### config.mk
export PLATFORM = asap7
export DESIGN_NAME = jk_driver_flat
export DESIGN_NICKNAME = d
export VERILOG_FILES = /design/src/rtl/jk_driver_if.sv /design/src/rtl/jk_driver.sv /design/src/flat_wrapper.sv
export SDC_FILE = /design/constraint.sdc
export NUM_CORES = 1
export LEC_CHECK = 0
export BUFFER_PORTS_ARGS = -buffer_cell BUFx2_ASAP7_75t_R
export CORE_ASPECT_RATIO = 1.2
export CORE_MARGIN = 0.5
export CORE_UTILIZATION = 40
export CORNER = BC
export DETAILED_ROUTE_END_ITERATION = 6
export SETUP_SLACK_MARGIN = 2.0
export SYNTH_ARGS = -nofsm -noshare
export SYNTH_HDL_FRONTEND = slang
export SYNTH_SLANG_ARGS = --single-unit
### constraint.sdc
# times in ps, capacitances in fF
create_clock -name clk -period 150 [get_ports clk]
set_input_delay 15 -clock clk [delete_from_list [all_inputs] [get_ports clk]]
set_output_delay 15 -clock clk [all_outputs]
set_load 2 [all_outputs]
### src/rtl/jk_driver_if.sv
// jk_driver_if: J/K drive and Q/Qbar return between the driver and the flop under test
interface jk_driver_if;
  logic j, k, q, qbar;
  modport master (output j, k, input q, qbar);
  modport slave (input j, k, output q, qbar);
endinterface

### src/rtl/jk_driver.sv
// jk_driver: self-checking JK code sequencer with reference model and saturating error count
module jk_driver #(
  parameter int STEP_CYCLES = 4,
  parameter int N_REPEAT = 2,
  parameter int ERR_W = 8
) (
  input  logic clk,
  input  logic clrn,
  input  logic start,
  jk_driver_if.master jk,
  output logic busy,
  output logic done,
  output logic [ERR_W-1:0] err_cnt
);
  localparam int SW = STEP_CYCLES > 1 ? $clog2(STEP_CYCLES) : 1;
  localparam int PW = N_REPEAT > 1 ? $clog2(N_REPEAT) : 1;
  typedef enum logic [1:0] {IDLE, RUN, DONE} state_t;
  state_t state, state_n;
  logic [SW-1:0] step, step_n;
  logic [1:0] code, code_n;
  logic [PW-1:0] pass, pass_n;
  logic j, k, exp_q, last_step, wrap, miss;
  assign jk.j = j;
  assign jk.k = k;
  assign last_step = step == SW'(STEP_CYCLES - 1);
  assign wrap = last_step && code == 2'd3;
  // DONE is checked too: it observes the effect of the final code
  assign miss = state != IDLE && (jk.q != exp_q || jk.qbar == jk.q);
  always_comb begin
    state_n = state;
    step_n = '0;
    code_n = '0;
    pass_n = '0;
    if (state == IDLE) state_n = start ? RUN : IDLE;
    else if (state == DONE) state_n = IDLE;
    else begin
      step_n = last_step ? '0 : step + 1'b1;
      code_n = last_step ? code + 1'b1 : code;
      pass_n = wrap ? pass + 1'b1 : pass;
      if (wrap && pass == PW'(N_REPEAT - 1)) begin
        state_n = DONE;
        pass_n = '0;
      end
    end
  end
  always_ff @(posedge clk or negedge clrn)
    if (!clrn) begin
      state <= IDLE;
      step <= '0;
      code <= '0;
      pass <= '0;
      j <= 1'b0;
      k <= 1'b0;
      busy <= 1'b0;
      done <= 1'b0;
      exp_q <= 1'b0;
      err_cnt <= '0;
    end else begin
      state <= state_n;
      step <= step_n;
      code <= code_n;
      pass <= pass_n;
      j <= state_n == RUN && code_n[0];
      k <= state_n == RUN && code_n[1];
      busy <= state_n == RUN;
      done <= state_n == DONE;
      exp_q <= j && k ? ~exp_q : j | (~k & exp_q);
      err_cnt <= state == IDLE && start ? '0 : miss && err_cnt != '1 ? err_cnt + 1'b1 : err_cnt;
    end
endmodule

### src/flat_wrapper.sv
// flat-port wrapper written by rule: the top's interface ports become plain ports
module jk_driver_flat 
#(
  parameter int STEP_CYCLES = 4,
  parameter int N_REPEAT = 2,
  parameter int ERR_W = 8
)
  (clk, clrn, start, busy, done, err_cnt, jk_j, jk_k, jk_q, jk_qbar);
  jk_driver_if jk_i ();
  input  logic clk;
  input  logic clrn;
  input  logic start;
  output logic busy;
  output logic done;
  output logic [ERR_W-1:0] err_cnt;
  output wire logic [$bits(jk_i.j)-1:0] jk_j;
  output wire logic [$bits(jk_i.k)-1:0] jk_k;
  input wire logic [$bits(jk_i.q)-1:0] jk_q;
  input wire logic [$bits(jk_i.qbar)-1:0] jk_qbar;
  assign jk_j = jk_i.j;
  assign jk_k = jk_i.k;
  assign jk_i.q = jk_q;
  assign jk_i.qbar = jk_qbar;
  jk_driver #(.STEP_CYCLES(STEP_CYCLES), .N_REPEAT(N_REPEAT), .ERR_W(ERR_W)) u_core (.clk(clk), .clrn(clrn), .start(start), .jk(jk_i), .busy(busy), .done(done), .err_cnt(err_cnt));
endmodule
### asap7_excerpts/config.mk
# Excerpt of asap7/config.mk
# A value set with ?= is a default, which the design's own settings replace.
export DONT_USE_CELLS          = *x1p*_ASAP7* *xp*_ASAP7*
export DONT_USE_CELLS          += SDF* ICG*
export PLACE_DENSITY ?= 0.60
export MIN_ROUTING_LAYER       ?= M2
export MIN_CLK_ROUTING_LAYER   ?= M4
export MAX_ROUTING_LAYER       ?= M7
### asap7_excerpts/tech.lef
# Excerpt of asap7/lef/asap7_tech_1x_201209.lef
LAYER M2
  TYPE ROUTING ;
  DIRECTION HORIZONTAL ;
  WIDTH 0.018 ;
  PITCH 0.045 0.036 ;
END M2
LAYER M3
  TYPE ROUTING ;
  DIRECTION VERTICAL ;
  PITCH 0.036 ;
  WIDTH 0.018 ;
END M3
LAYER M4
  TYPE ROUTING ;
  DIRECTION HORIZONTAL ;
  PITCH 0.048 ;
  WIDTH 0.024 ;
END M4
LAYER M5
  TYPE ROUTING ;
  DIRECTION VERTICAL ;
  PITCH 0.048 ;
  WIDTH 0.024 ;
END M5
LAYER M6
  TYPE ROUTING ;
  DIRECTION HORIZONTAL ;
  PITCH 0.064 ;
  WIDTH 0.032 ;
END M6
LAYER M7
  TYPE ROUTING ;
  DIRECTION VERTICAL ;
  PITCH 0.064 ;
  WIDTH 0.032 ;
  TYPE ROUTING ;
  DIRECTION VERTICAL ;
END M7
# Excerpt of asap7/lef/asap7sc7p5t_28_R_1x_220121a.lef
SITE asap7sc7p5t
  CLASS CORE ;
  SIZE 0.054 BY 0.270 ;
END asap7sc7p5t
### asap7_excerpts/setRC.tcl
# Excerpt of asap7/setRC.tcl
# kohm/um and fF/um, for estimates until the routed wires are extracted.
set_layer_rc -layer M2 -resistance 4.62311E-02 -capacitance 1.84542E-01
set_layer_rc -layer M3 -resistance 3.63251E-02 -capacitance 1.53955E-01
set_layer_rc -layer M4 -resistance 2.03083E-02 -capacitance 1.89434E-01
set_layer_rc -layer M5 -resistance 1.93005E-02 -capacitance 1.71593E-01
set_layer_rc -layer M6 -resistance 1.18619E-02 -capacitance 1.76146E-01
set_layer_rc -layer M7 -resistance 1.25311E-02 -capacitance 1.47030E-01
set_wire_rc -signal -resistance 3.23151E-02 -capacitance 1.73323E-01
set_wire_rc -clock -resistance 5.13971E-02 -capacitance 1.44549E-01
### asap7_excerpts/cells.lib
/* Excerpt of the cell library that the flow read, with its values unchanged. Cells: for some kinds
   of gate, the type with the most total area after synthesis (run 1). It also covers part of the
   worst setup path after layout (run 1). Some of that path's arcs have their delay table, with only
   the index points near the path's slews and loads. All files have the units and conditions of the
   first. Other cells, attributes and tables are omitted. */
/* asap7/lib/NLDM/asap7sc7p5t_INVBUF_RVT_FF_nldm_220122.lib.gz */
library (asap7sc7p5t_INVBUF_RVT_FF_nldm_211120) {
  delay_model : table_lookup;
  capacitive_load_unit (1,ff);
  leakage_power_unit : "1pW";
  time_unit : "1ps";
  voltage_unit : "1V";
  input_threshold_pct_fall : 50;
  input_threshold_pct_rise : 50;
  nom_temperature : 0;
  nom_voltage : 0.77;
  output_threshold_pct_fall : 50;
  output_threshold_pct_rise : 50;
  slew_lower_threshold_pct_fall : 10;
  slew_lower_threshold_pct_rise : 10;
  slew_upper_threshold_pct_fall : 90;
  slew_upper_threshold_pct_rise : 90;
  operating_conditions (PVT_0P77V_0C) {
    process : 1;
    temperature : 0;
    voltage : 0.77;
  }
  cell (INVx1_ASAP7_75t_R) {
    area : 0.04374;
    leakage_power () {
      value : 32.6162;
    }
    pin (Y) {
      direction : output;
      function : "!A";
    }
    pin (A) {
      direction : input;
      capacitance : 0.683716;
      rise_capacitance : 0.683678;
      fall_capacitance : 0.683716;
    }
  }
}
/* asap7/lib/NLDM/asap7sc7p5t_OA_RVT_FF_nldm_211120.lib.gz */
library (asap7sc7p5t_OA_RVT_FF_nldm_211120) {
  lu_table_template (delay_template_7x7_x1) {
    variable_1 : input_net_transition;
    variable_2 : total_output_net_capacitance;
  }
  cell (OA211x2_ASAP7_75t_R) {
    area : 0.11664;
    pin (Y) {
      direction : output;
      function : "(A1 * B * C) + (A2 * B * C)";
      timing () {
        related_pin : "A1";
        timing_sense : positive_unate;
        timing_type : combinational;
        cell_fall (delay_template_7x7_x1) {
          index_1 ("10, 20");
          index_2 ("1.44, 2.88");
          values ( \
            "23.382, 26.1797", \
            "25.5373, 28.3181" \
          );
        }
      }
    }
    pin (A1) {
      direction : input;
      capacitance : 0.541166;
      rise_capacitance : 0.536639;
      fall_capacitance : 0.541166;
    }
    pin (A2) {
      direction : input;
      capacitance : 0.570419;
      rise_capacitance : 0.570067;
      fall_capacitance : 0.570419;
    }
    pin (B) {
      direction : input;
      capacitance : 0.437017;
      rise_capacitance : 0.437017;
      fall_capacitance : 0.430291;
    }
    pin (C) {
      direction : input;
      capacitance : 0.447261;
      rise_capacitance : 0.447261;
      fall_capacitance : 0.439142;
    }
  }
  cell (OAI21x1_ASAP7_75t_R) {
    area : 0.11664;
    leakage_power () {
      value : 91.5746;
    }
    pin (Y) {
      direction : output;
      function : "(!A1 * !A2) + (!B)";
    }
    pin (A1) {
      direction : input;
      capacitance : 1.23921;
      rise_capacitance : 1.23921;
      fall_capacitance : 1.22492;
    }
    pin (A2) {
      direction : input;
      capacitance : 1.07892;
      rise_capacitance : 1.07761;
      fall_capacitance : 1.07892;
    }
    pin (B) {
      direction : input;
      capacitance : 1.37889;
      rise_capacitance : 1.37827;
      fall_capacitance : 1.37889;
    }
  }
}
/* asap7/lib/NLDM/asap7sc7p5t_SIMPLE_RVT_FF_nldm_211120.lib.gz */
library (asap7sc7p5t_SIMPLE_RVT_FF_nldm_250407) {
  lu_table_template (delay_template_7x7) {
    variable_1 : input_net_transition;
    variable_2 : total_output_net_capacitance;
  }
  cell (AND3x1_ASAP7_75t_R) {
    area : 0.08748;
    cell_leakage_power : 64.4823;
    leakage_power () {
      value : 64.4823;
    }
    pin (Y) {
      direction : output;
      function : "(A * B * C)";
    }
    pin (A) {
      direction : input;
      capacitance : 0.653322;
      rise_capacitance : 0.652422;
      fall_capacitance : 0.653322;
    }
    pin (B) {
      direction : input;
      capacitance : 0.612447;
      rise_capacitance : 0.612447;
      fall_capacitance : 0.601276;
    }
    pin (C) {
      direction : input;
      capacitance : 0.645417;
      rise_capacitance : 0.645417;
      fall_capacitance : 0.633478;
    }
  }
  cell (OR3x1_ASAP7_75t_R) {
    area : 0.08748;
    cell_leakage_power : 72.8067;
    leakage_power () {
      value : 72.8067;
    }
    pin (Y) {
      direction : output;
      function : "(A) + (B) + (C)";
      timing () {
        related_pin : "B";
        timing_sense : positive_unate;
        timing_type : combinational;
        cell_fall (delay_template_7x7) {
          index_1 ("5, 10, 20");
          index_2 ("0.72, 1.44, 2.88");
          values ( \
            "19.2169, 21.7814, 26.0397", \
            "20.2748, 22.8326, 27.0857", \
            "22.4748, 25.0305, 29.2927" \
          );
        }
      }
      timing () {
        related_pin : "C";
        timing_sense : positive_unate;
        timing_type : combinational;
        cell_fall (delay_template_7x7) {
          index_1 ("10, 20");
          index_2 ("0.72, 1.44, 2.88");
          values ( \
            "20.6325, 23.1986, 27.4568", \
            "22.3352, 24.8895, 29.1497" \
          );
        }
      }
    }
    pin (A) {
      direction : input;
      capacitance : 0.653695;
      rise_capacitance : 0.653695;
      fall_capacitance : 0.652467;
    }
    pin (B) {
      direction : input;
      capacitance : 0.613187;
      rise_capacitance : 0.60146;
      fall_capacitance : 0.613187;
    }
    pin (C) {
      direction : input;
      capacitance : 0.646268;
      rise_capacitance : 0.633163;
      fall_capacitance : 0.646268;
    }
  }
  cell (OR4x2_ASAP7_75t_R) {
    area : 0.11664;
    pin (Y) {
      direction : output;
      function : "(A) + (B) + (C) + (D)";
      timing () {
        related_pin : "D";
        timing_sense : positive_unate;
        timing_type : combinational;
        cell_fall (delay_template_7x7) {
          index_1 ("5, 10, 20");
          index_2 ("2.88, 5.76");
          values ( \
            "34.883, 40.1276", \
            "35.6892, 40.9294", \
            "37.1541, 42.398" \
          );
        }
      }
    }
    pin (A) {
      direction : input;
      capacitance : 0.656953;
      rise_capacitance : 0.656953;
      fall_capacitance : 0.655805;
    }
    pin (B) {
      direction : input;
      capacitance : 0.61397;
      rise_capacitance : 0.602273;
      fall_capacitance : 0.61397;
    }
    pin (C) {
      direction : input;
      capacitance : 0.611683;
      rise_capacitance : 0.599487;
      fall_capacitance : 0.611683;
    }
    pin (D) {
      direction : input;
      capacitance : 0.629715;
      rise_capacitance : 0.616013;
      fall_capacitance : 0.629715;
    }
  }
}
/* asap7/lib/NLDM/asap7sc7p5t_SEQ_RVT_FF_nldm_220123.lib */
library (asap7sc7p5t_SEQ_RVT_FF_nldm_220123) {
  lu_table_template (delay_template_7x7) {
    variable_1 : input_net_transition;
    variable_2 : total_output_net_capacitance;
  }
  cell (DFFASRHQNx1_ASAP7_75t_R) {
    area : 0.37908;
    leakage_power () {
      value : 190.671;
    }
    pin (QN) {
      direction : output;
      function : "IQN";
      timing () {
        related_pin : "CLK";
        timing_sense : non_unate;
        timing_type : rising_edge;
        cell_fall (delay_template_7x7) {
          index_1 ("20, 40");
          index_2 ("1.44, 2.88");
          values ( \
            "44.7739, 51.0991", \
            "48.9207, 55.2367" \
          );
        }
      }
    }
    pin (CLK) {
      direction : input;
      capacitance : 0.503152;
      rise_capacitance : 0.503152;
      fall_capacitance : 0.502958;
    }
    pin (D) {
      direction : input;
      capacitance : 0.623429;
      rise_capacitance : 0.623429;
      fall_capacitance : 0.620511;
    }
    pin (RESETN) {
      direction : input;
      capacitance : 0.802909;
      rise_capacitance : 0.802909;
      fall_capacitance : 0.800303;
    }
    pin (SETN) {
      direction : input;
      capacitance : 1.16446;
      rise_capacitance : 1.16211;
      fall_capacitance : 1.16446;
    }
    ff (IQN,IQNN) {
      clear : "!SETN";
      clocked_on : "CLK";
      next_state : "!D";
      preset : "!RESETN";
    }
  }
}
# Word-level counts from Yosys, hierarchy flattened
# Index checks and enable logic that the tools add are counted.
# word_totals
ramBits	0
latch_bits	0
ff_bits	20
mem_bits_ro	0
n_memories	0
# op_classes
bitwise_logic	4
addsub	4
magnitude_cmp	0
div_mod_pow	0
mux	17
shift	0
eq_ne	8
reduce_logical	13
n_mul	0
# ops
cell	n
$mux 2	9
$mux 8	2
$add 8x1->8 const B	1
$eq 2x2->1 const B	4
$logic_and 1x1->1	8
$ne 8x8->1 const B	1
$mux 1	6
$add 2x1->2 const B	2
$reduce_bool 2->1	2
$reduce_bool 4->1	1
$eq 2x1->1 const B	1
$logic_not 2->1	1
$not 1->1	2
$add 1x1->1 const B	1
$and 1x1->1	1
$eq 1x1->1	1
$logic_or 1x1->1	1
$ne 1x1->1	1
$or 1x1->1	1

# Longest topological paths before layout
# Gate-level depths: netlist (run 1).
# logic_depth
depth_word	8
ltp_mapped	6
depth_no_buf	5

# Worst setup path before layout (run 1)
# Ideal clock, no wire load.
# synth_timing
kind	register to register
from	register u_core.state[0]
to	register u_core.err_cnt[4]
t_arrival_ps	157.9
stages_incl_launch_ff	6
path_slack_ps	-23.1
setup_time_ps	15.2
required_time_ps	134.8
cell_sequence	DFFASRHQNx1 AND2x2 OR3x2 BUFx3 OR3x1 AOI21x1
# synth_via
elab_chain_cells	4
elab_cells_between_ends	7
# synth_lines
element	line_no	rtl
start, declared	jk_driver.sv:18	state_t state, state_n;
start signal, assigned	jk_driver.sv:59	state <= state_n;
$reduce_bool 2->1	jk_driver.sv:28	assign miss = state != IDLE && (jk.q != exp_q || jk.qbar == jk.q);
$logic_and 1x1->1	jk_driver.sv:28	
$logic_and 1x1->1	jk_driver.sv:68	err_cnt <= state == IDLE && start ? '0 : miss && err_cnt != '1 ? err_cnt + 1'b1 : err_cnt;
$reduce_bool 2->1 (no source line)	--	
end signal, assigned	jk_driver.sv:68	
end, declared	jk_driver.sv:13	output logic [ERR_W-1:0] err_cnt
# Several ways; a longest one is shown, not always the timed one.
# A chain may end at the register's enable or synchronous reset.

# Final worst setup path (run 1)
# layout_timing
from	register u_core.err_cnt[1]
to	register u_core.err_cnt[6]
# layout_via
elab_chain_cells	3
elab_cells_between_ends	6
# layout_lines
element	line_no
$add 8x1->8 / $ne 8x8->1 (equally long branches)	jk_driver.sv:68
$mux 8 / $logic_and 1x1->1 (equally long branches)	jk_driver.sv:68
$mux 8 / $reduce_bool 2->1 (equally long branches)	--
# Several ways; a longest one is shown, not always the timed one. The select of a mux whose other input is x is not followed.

# The excerpt's cells in the synthesized netlist (run 1)
# synth_cells_by_type
cell_type	n	area_um2
DFFASRHQNx1	20	7.582
OAI21x1	9	1.050
OR3x1	10	0.875
AND3x1	8	0.700
INVx1	14	0.612
OA211x2	1	0.117
OR4x2	1	0.117
types not in the excerpt (13)	26	2.683
total	89	13.734

# Slew, load and delay along the final worst setup path (run 1)
# Loads are pin plus wire capacitance. Wire resistance can move a delay away from a plain table lookup.
# layout_path_start
kind	register to register
launch_clock_arrival_ps	33.7
# layout_path_arcs
cell_type	pins	edge_in_out	wire_delay_in_ps	in_slew_ps	fanout	output_load_fF	cell_delay_ps	out_arrival_ps
DFFASRHQNx1	CLK -> QN	rise -> fall	0.0	25.0	2	1.54	46.2	79.9
OR4x2	D -> Y	fall -> fall	0.1	19.7	4	3.55	38.1	118.1
OR3x1	C -> Y	fall -> fall	0.6	18.4	2	1.89	25.9	144.6
OR3x1	B -> Y	fall -> fall	0.1	14.7	2	2.35	26.4	171.1
OA211x2	A1 -> Y	fall -> fall	0.2	17.1	1	0.79	23.6	194.9
# layout_path_end
t_arrival_ps	195.0
required_time_ps	183.5
path_slack_ps	-11.5

==> summary.txt, run 1 <==
Placed design
  – DPL Wire Length: 179 um
  – Pre-CTS setup slack: -10.7 ps
  – Port Buffers: 16
  – Routability cong.: approximately 0.48

Finish
  – Area Overhead vs Synth: 41.5%
  – Share of layout cells above drive strength 1: 38.0%
  – Final nets: 156
  – # diodes: 0
  – Fill count: 171

STA
  – Final-report setup violation count: 8
  – RSZ-0062 raised after global routing: true
  – Final WS setup: -11.5 ps
  – Worst-case clock skew: approximately 2.1 ps
  – Normalized max-slew margin: 80.6%
  – Final Slew Violations: 0
  – Final Hold Fails: 0
  – Worst Max-Slew Pin Slew: slightly above 60 ps
  – Max Clk Rate: just over 6000 MHz
  – Min Tclk post-route: 162 ps
  – Worst hold slack: 6.51 ps
  – Final Cycle Share: 108%

Die
  – Die Span X: 6.35 um
  – Initial core utilization: 41.8%
  – Top Ports: 17
  – Die Span Y: 7.42 um
  – Die ar.: 47.1 um2
  – Core area: approximately 33 um2
  – FP Rows: 23

Clock network
  – Total CTS buffers: 3
  – CTS tree: built
  – Root buf cell: BUFx2
  – Clock Sinks: 20
  – Clock tree buffer depth: 2
  – Post-CTS Resized: 0
  – Clock transition at path regs: 25 ps
  – H-tree levels: 1
  – Worst-Skew Late Latency: 34 ps

Drt
  – Routed Antenna Nets: 0
  – WL final: 235 um
  – Initial DRC count: 8
  – Residual DRC: 0
  – DR pass1 iterations: 2
  – Via count: around 1000
  – Vias/cell: 5.09
  – WL/cell: 1.20 um

Setup path
  – Crit end category: flop
  – CP Buf/Inv Count: 0
  – Crit-path cells: OR4x2 > OR3x1 > OR3x1 > OA211x2
  – Most common cell on crit path: OR3x1
  – Crit-path slowest cell: DFFASRHQNx1
  – Worst Setup Start Kind: flop
  – CP max stage delay: roughly 46 ps
  – Required @ worst endpoint: 183 ps
  – Kind of critical path: reg -> reg
  – CP arrival: 195 ps
  – Worst path top cell family by delay: simple AND/OR/NAND/NOR gates
  – CP max FO: 4

Logic synthesis
  – Syn_area_per_cell: 0.154 um2
  – Yosys warning count: 1
  – Synth unique cells: 20
  – Flops & latches, synth: 20
  – Sequential area share after synthesis: 55.2%
  – Syn Std Cell Area: roughly 14 um2
  – Syn Inst Count: 89

Hold path
  – Hold Crit Class: in -> reg

Global route
  – Vias in the first global route: 1003
  – Largest net degree at the start of global routing: 21
  – GRT Total Usage: under 10%
  – First-pass GRT wire length: 423 um
  – GRT Residual Overflow: 0

Pwr
  – Leakage: 0.0100 uW
  – Maximum vdd drop: about 26000 uV
  – Power density over the cells: 55700 nW/um2

Status
  – Failing checks: negative setup slack
  – Status: complete, but fails checks

Run
  – Max-cap violation count: 0
registers in the layout (all words and copies together), names as in the netlist:
name / cells
u_core.busy: 1
u_core.code: 2
u_core.done: 1
u_core.err_cnt: 8
u_core.exp_q: 1
u_core.jk.j: 1
u_core.jk.k: 1
u_core.pass: 1
u_core.state: 2
u_core.step: 2
per-stage QoR:
stage          power, uW  utilization (%)  instance area (um2)  setup TNS, ps  cells
2_1_floorplan        768                -                 14.6          -96.2    108
3_3_place_gp         945             56.7                 18.6          -21.7    187
3_5_place_dp         953             56.7                 18.6          -35.9    187
4_1_cts             1080             58.9                 19.3          -45.5    195
5_1_grt             1120             59.1                 19.4          -77.9    196
6_report            1080             59.1                 19.4          -41.3    196
layer usage:
metal  part of all wire [%]  track usage (%)  vias up  wire [um]
M6                        0                0        0          0
M3                       53             14.5       45        124
M7                        0                0        -          0
M2                       37             15.0      547         88
M4                      7.2             1.75        8         17
M1                        -                -      398          -
M5                      2.1             2.39        0          5
Yosys cell counts (all sizes together):
library cell / count / area share, %
AND3: 8 / 5.1
AND2: 5 / 3.2
NAND2: 3 / 1.9
OA21: 3 / 2.2
BUF: 1 / 0.64
DFFASRHQN: 20 / 55
AOI21: 4 / 3.4
OR3: 12 / 8.1
OA211: 1 / 0.85
OR4: 2 / 1.6
OAI21: 9 / 7.6
TIEHI: 1 / 0.32
NOR3: 1 / 1.2
NOR2: 2 / 1.3
INV: 14 / 4.5
XOR2: 2 / 2.3
AO21: 1 / 0.64
report_power, final:
part	leakage, uW	internal, uW	switching (uW)
logic	0.00744	329	267
clock network	0.000283	57.2	61.4
registers	0.00229	315	52.9
total	0.0100	702	381
layout by cell type, fill, tap and decap left out:
| cell | instances |
|---|---|
| OR3x4 | 1 |
| INVx1 | 14 |
| NOR3x1 | 1 |
| XOR2x2 | 2 |
| OR4x2 | 1 |
| OAI21x1 | 9 |
| OA21x2 | 3 |
| OA211x2 | 1 |
| NAND2x1 | 3 |
| AND2x2 | 5 |
| NOR2x1 | 2 |
| BUFx3 | 19 |
| BUFx2 | 21 |
| OR3x1 | 10 |
| AO21x1 | 1 |
| OR4x1 | 1 |
| AOI21x1 | 4 |
| BUFx6f | 1 |
| BUFx8 | 1 |
| OR3x2 | 2 |
| TIEHIx1 | 20 |
| DFFASRHQNx1 | 20 |
| AND3x1 | 8 |
final timing paths:
path / from / slack, ps / to / cells after the start
worst min-delay path: start / 7 / u_core.err_cnt[4] / 4
max in group asynchronous: clrn / 127 / u_core.code[1] / 3
worst max-delay path: u_core.err_cnt[1] / -12 / u_core.err_cnt[6] / 4
worst min register to register: u_core.jk.j / 47 / u_core.exp_q / 2
min in group asynchronous: clrn / 9 / u_core.err_cnt[0] / 3
worst max register to register: u_core.err_cnt[1] / -12 / u_core.err_cnt[6] / 4
cell type report:
cell class,count,area [um2],share of cell area [%]
Sequential cell,20,7.58,39.0
Timing Repair Buffer,38,3.12,16.1
Multi-Input combinational cell,54,5.51,28.4
Tie cell,20,0.875,4.50
Clock buffer,4,0.394,2.03
Tap cell,46,1.34,6.90
Inverter,14,0.612,3.15
worst reg2reg max path, stage delays in order, from the launching register on:
cell	delay (ps)
DFFASRHQNx1	46
OR4x2	38
OR3x1	26
OR3x1	27
OA211x2	24
logic make-up (layout without fill, tap and decap cells):
logic type | Yosys count | after routing | synth area share [%]
flops | 20 | 20 | 55.2
xor+xnor | 2 | 2 | 2.34
simple gates | 33 | 34 | 22.3
buf+inv | 15 | 56 | 5.10
other cells | 1 | 20 | 0.318
compound gates | 18 | 18 | 14.8
what timing repair did:
item / in CTS / in global routing
setup endpoints to repair: 8 / 11
setup buffers: 1 / 1
gates cloned: 1 / 0
pin swaps: 4 / 6
hold buffers: 2 / 0
endpoints found under the hold margin: 20 / 0
Power figures use the tool's default switching activity.
==> run 2, diff against run 1 <==
--- a/config.mk
+++ b/config.mk
@@ -8,9 +8,10 @@
 export BUFFER_PORTS_ARGS = -buffer_cell BUFx2_ASAP7_75t_R
 export CORE_ASPECT_RATIO = 1.2
 export CORE_MARGIN = 0.5
-export CORE_UTILIZATION = 40
+export CORE_UTILIZATION = 50
 export CORNER = BC
 export DETAILED_ROUTE_END_ITERATION = 6
+export PLACE_DENSITY = 0.76
 export SETUP_SLACK_MARGIN = 2.0
 export SYNTH_ARGS = -nofsm -noshare
 export SYNTH_HDL_FRONTEND = slang
==> summary.txt, run 2 (synthesis gave the netlist of run 1 again) <==
Setup path
  – Crit-path cells: OR4x2 > OR3x1 > OR3x1 > OA211x2
  – Worst Setup Start Kind: flop
  – R2r startpoint: u_core.err_cnt[1]
  – CP max FO: 4
  – Required @ worst endpoint: 184 ps
  – Kind of critical path: reg -> reg
  – Reg2Reg Depth: 4
  – CP max stage delay: 46 ps
  – CP Buf/Inv Count: 0
  – R2R Setup Slk: -10 ps
  – Crit end category: flop
  – Most common cell on crit path: OR3x1
  – Worst path top cell family by delay: simple AND/OR/NAND/NOR gates
  – CP arrival: around 190 ps
  – Worst R2R End: u_core.err_cnt[6]
  – Crit-path slowest cell: DFFASRHQNx1

Finish
  – Fill count: 131
  – Post-Layout Inst Area: 19.0 um2
  – Area Overhead vs Synth: 38.2%
  – Max reg flops: 8
  – Commonest non-fill, non-tap cell in the layout: BUFx2
  – Largest Register: u_core.err_cnt
  – Commonest cells after routing, fill and taps aside: 21 x BUFx2, 20 x DFFASRHQNx1, 20 x TIEHIx1
  – # diodes: 0
  – Final nets: 154
  – Share of layout cells above drive strength 1: a little under two fifths
  – Util after Layout: a little under three quarters

Drt
  – WL final: 223 um
  – DR pass1 iterations: 3
  – Wire length on M2: just under 80 um
  – Via count: 1023
  – Residual DRC: 0
  – Routed Antenna Nets: 0
  – Initial DRC count: 18
  – Vias/cell: 5.38
  – M4 wire length: 17 um
  – WL/cell: 1.17 um
  – WL M3: ~120 um

Pwr
  – Leakage: about 0.0096 uW
  – Power density over the cells: approximately 55000 nW/um2
  – Pwr Total: about 1100 uW
  – Maximum vdd drop: 24600 uV

Global route
  – GRT Residual Overflow: 0
  – Vias in the first global route: 911
  – Largest net degree at the start of global routing: 21
  – First-pass GRT wire length: 380 um
  – GRT Total Usage: 7.86%

Hold path
  – Hold worst-path end: u_core.err_cnt[1]
  – Hold-critical path depth: 4
  – Hold Crit Class: in -> reg
  – Hold Startpoint: start

Die
  – Die Span X: between 5 and 6 um
  – Die Span Y: 6.74 um
  – FP Rows: 21
  – Core area: 26.6 um2
  – Top Ports: 17
  – Die ar.: ~40 um2
  – Initial core utilization: 51.6%

Placed design
  – Placed Instance Area: approximately 18 um2
  – Port Buffers: 16
  – Routability cong.: 0.504
  – Pre-CTS setup slack: -9.73 ps
  – DPL Wire Length: 171 um

STA
  – Normalized max-slew margin: 79.4%
  – Max Clk Rate: 6240 MHz
  – Final Slew Violations: 0
  – Final Hold Fails: 0
  – Final-report setup violation count: 7
  – Final Cycle Share: 107%
  – Final WS setup: -10.2 ps
  – Worst hold slack: ~6 ps
  – RSZ-0062 raised after global routing: true
  – Worst-case clock skew: 2.48 ps
  – Worst Max-Slew Pin Slew: approximately 66 ps
  – Min Tclk post-route: 160 ps

Clock network
  – Worst-Skew Late Latency: between 30 and 40 ps
  – CTS tree: built
  – Clock tree buffer depth: 2
  – Total CTS buffers: 3
  – Clock transition at path regs: 26 ps
  – H-tree levels: 1
  – Clock Sinks: 20
  – Root buf cell: BUFx2

Run
  – Max-cap violation count: 0

Status
  – Failing checks: negative setup slack
  – Status: complete, but fails checks
==> run 2: changes by cell type in the layout (fill, tap and decap cells not counted), sizes merged <==
| cell | delta |
|---|---|
| INV | +1 |
| BUF | -3 |
==> run 2: worst reg2reg max path: stages, from the launching register on <==
cell	delay, ps
DFFASRHQNx1	46
OR4x2	38
OR3x1	27
OR3x1	25
OA211x2	23
==> run 2: metrics by stage <==
stage | instances | setup TNS [ps]
detailed placement | 181 | -33.1
floorplan | 108 | -96.2
global placement | 181 | -25.5
finish | 190 | -37.6
global route | 190 | -71.5
CTS | 189 | -34.9
==> run 2: per-layer routing <==
layer,part of all wire [%],global-route usage (%),up-vias
M7,0,0,-
M6,0,0,0
M5,3.6,3.48,0
M4,7.6,2.16,14
M3,52,16.5,58
M2,35,16.6,557
M1,-,-,394
==> run 2: repair_timing <==
action	CTS	global route
pin swaps	5	3
hold buffers	2	0
endpoints found under the setup margin	8	9
hold endpoints to repair	20	0
gates cloned	1	0
setup buffers	1	1
gates resized for setup	0	0
==> run 2: worst max path at each step <==
stage	start	endpoint	slack, ps	depth (start not counted)
6_report	u_core.err_cnt[1]	u_core.err_cnt[6]	-10	4
5_1_grt	u_core.err_cnt[0]	u_core.err_cnt[5]	-14	5
4_1_cts	u_core.err_cnt[0]	u_core.err_cnt[6]	-10	4
3_5_place_dp	u_core.exp_q	u_core.err_cnt[6]	-10	4
3_3_place_gp	u_core.exp_q	u_core.err_cnt[6]	-9	4
2_1_floorplan	u_core.err_cnt[0]	u_core.err_cnt[6]	-17	4
==> run 2: final cells by class <==
cell class,instances,area [um2],area share [%]
clock buffers,3,0.219,1.15
clock inverters,1,0.0729,0.384
inverters,14,0.612,3.23
multi-input cells,54,5.51,29.0
flip-flops and latches,20,7.58,39.9
well taps,42,1.22,6.45
tie cells,20,0.875,4.61
repair buffers,36,2.89,15.2
==> run 2: power breakdown <==
part	switching (uW)	internal (uW)	leakage, uW	total (uW)
combinational	267	319	0.00710	586
clock	64.5	31.1	0.000179	95.6
sequential	54.4	315	0.00229	370
total	386	665	0.00957	1050
==> run 3, diff against run 2 <==
--- a/config.mk
+++ b/config.mk
@@ -6,13 +6,12 @@
 export NUM_CORES = 1
 export LEC_CHECK = 0
 export BUFFER_PORTS_ARGS = -buffer_cell BUFx2_ASAP7_75t_R
-export CORE_ASPECT_RATIO = 1.2
 export CORE_MARGIN = 0.5
 export CORE_UTILIZATION = 50
 export CORNER = BC
 export DETAILED_ROUTE_END_ITERATION = 6
 export PLACE_DENSITY = 0.76
-export SETUP_SLACK_MARGIN = 2.0
+export RECOVER_POWER = 25
 export SYNTH_ARGS = -nofsm -noshare
 export SYNTH_HDL_FRONTEND = slang
 export SYNTH_SLANG_ARGS = --single-unit
==> summary.txt, run 3 (synthesis gave the netlist of run 1 again) <==
Setup path
  – Worst setup path startpoint: u_core.err_cnt[0]
  – Crit-path cells: OR4x2 > OR3x1 > OR3x1 > OA211x2
  – Required @ worst endpoint: 180 ps
  – Worst setup path endpoint: u_core.err_cnt[6]
  – CP arrival: 191 ps
  – CP max stage delay: 46 ps
  – Kind of critical path: reg -> reg
  – CP max FO: 4
  – Most common cell on crit path: OR3x1
  – R2R Setup Slk: -12 ps
  – R2r startpoint: u_core.err_cnt[0]
  – Worst R2R End: u_core.err_cnt[6]
  – Crit-path slowest cell: DFFASRHQNx1
  – Crit end category: flop
  – Reg2Reg Depth: 4
  – Worst Setup Start Kind: flop

STA
  – Final Cycle Share: 108%
  – Final Hold Fails: 0
  – Final Slew Violations: 0
  – Worst-case clock skew: 2.43 ps
  – Max Clk Rate: 6180 MHz
  – Worst Max-Slew Pin Slew: roughly 64 ps
  – Final-report setup violation count: 8
  – RSZ-0062 raised after global routing: true
  – Final WS setup: -11.7 ps
  – Min Tclk post-route: 162 ps
  – Normalized max-slew margin: 80.0%

Finish
  – Storage cell area: around 7.6 um2
  – Commonest cells after routing, fill and taps aside: 21 x BUFx2, 20 x BUFx3, 20 x DFFASRHQNx1, 20 x TIEHIx1, 14 x INVx1
  – Final nets: 158
  – Commonest non-fill, non-tap cell in the layout: BUFx2
  – Share of layout cells above drive strength 1: 39.1%
  – # diodes: 0
  – Fill count: about 160
  – Multi-input gate area: roughly 5.4 um2
  – Util after Layout: 72.6%
  – Largest Register: u_core.err_cnt
  – Post-Layout Cell Count: approximately 190
  – Area Overhead vs Synth: 40.7%
  – Max reg flops: 8
  – Post-Layout Inst Area: 19.3 um2

Global route
  – Vias in the first global route: 913
  – Largest net degree at the start of global routing: 21
  – GRT Residual Overflow: 0
  – GRT Total Usage: about 8.1%
  – First-pass GRT wire length: around 380 um

Pwr
  – Power density over the cells: approximately 56000 nW/um2
  – Sw Ratio: 35.4%
  – Seq pwr share: between 30% and 40%
  – Pint: 700 uW
  – Comb pwr share: 58.1%
  – P_sw: 384 uW
  – Maximum vdd drop: roughly 25000 uV
  – Leakage: 0.00991 uW
  – Clock power frac: 7.7%

Clock network
  – Clock tree buffer depth: 2
  – Clock Sinks: 20
  – CTS tree: built
  – Worst-Skew Late Latency: about 33 ps
  – Root buf cell: BUFx2
  – Clock transition at path regs: 22 ps
  – H-tree levels: 1
  – Total CTS buffers: 3

Placed design
  – Port Buffers: 16
  – DPL Wire Length: around 170 um
  – Placed cells: 179
  – Routability cong.: roughly 0.5
  – Placed Instance Area: 18.4 um2

Die
  – FP Rows: 19
  – Die Span Y: approximately 6.2 um
  – Die Span X: 6.24 um
  – Core area: 26.6 um2
  – Die ar.: 39.0 um2
  – Top Ports: 17
  – Initial core utilization: between 50% and 60%

Run
  – Max-cap violation count: 0

Drt
  – Routed Antenna Nets: 0
  – Via count: 986
  – WL M3: between 100 and 150 um
  – Highest metal used: M5
  – Wire length on M2: 81 um
  – WL final: 221 um
  – Vias/cell: about 5.2
  – WL/cell: 1.17 um
  – DR pass1 iterations: 3
  – Residual DRC: 0
  – M4 wire length: 21 um
  – Initial DRC count: 17

Status
  – Failing checks: negative setup slack
  – Status: complete, but fails checks

Hold path
  – Hold Crit Class: in -> async
[run 3: cell types whose count changed in the layout (fill, tap and decap cells not counted)]
cell and delta:
OR3x1 -1, INVx3 -1, BUFx3 +2, BUFx6f +3
[run 3: repair_timing]
action | in CTS | in global routing
gates cloned | 0 | 0
hold buffers | 2 | 0
endpoints found under the hold margin | 20 | 0
setup buffers | 4 | 1
pin swaps | 9 | 1
setup endpoints to repair | 8 | 9
resized for setup | 1 | 0
[run 3: worst min-delay path by stage]
stage | startpoint | to | cells after the start
global route | start | u_core.busy | 3
floorplan | clrn | u_core.busy | 0
CTS | start | u_core.busy | 3
finish | clrn | u_core.err_cnt[4] | 3
global placement | clrn | u_core.err_cnt[4] | 1
detailed placement | clrn | u_core.err_cnt[4] | 1
[run 3: cell type report]
cell class / instances / share of cell area (%)
tap: 38 / 5.74
multi-input combinational: 53 / 28.1
tie: 20 / 4.53
clock buffer: 3 / 1.13
sequential: 20 / 39.2
inverter: 14 / 3.17
timing repair buffer: 41 / 18.1
[run 3: power groups by stage]
stage	sequential (uW)	clock (uW)	combinational, uW
floorplan	416	0	352
global placement	376	0	573
detailed placement	379	0	579
CTS	372	84.1	621
global route	377	90.3	653
finish	370	84.0	630
[run 3: per-stage QoR]
stage	TNS, ps	hold WS, ps	worst slack [ps]	power (uW)
final	-67.1	7.84	-11.7	1080
after global routing	-85.3	7.32	-13.7	1120
after CTS	-55.5	8.12	-9.85	1080
after detailed placement	-49.2	24.4	-10.6	958
after global placement	-35.6	24.1	-8.62	949
after floorplan	-96.2	-1.90	-17.5	768
[run 3: worst max-delay path: cells and delay by family, from the launching register on]
family          cells  cell delay (ps)
compound gates      1               24
flops               1               46
simple gates        3               88
[run 3: metal layers]
metal	vias up	GRT usage, %
M1	399	-
M4	10	1.74
M6	0	0
M7	-	0
M2	526	20.4
M3	51	15.4
M5	0	2.86
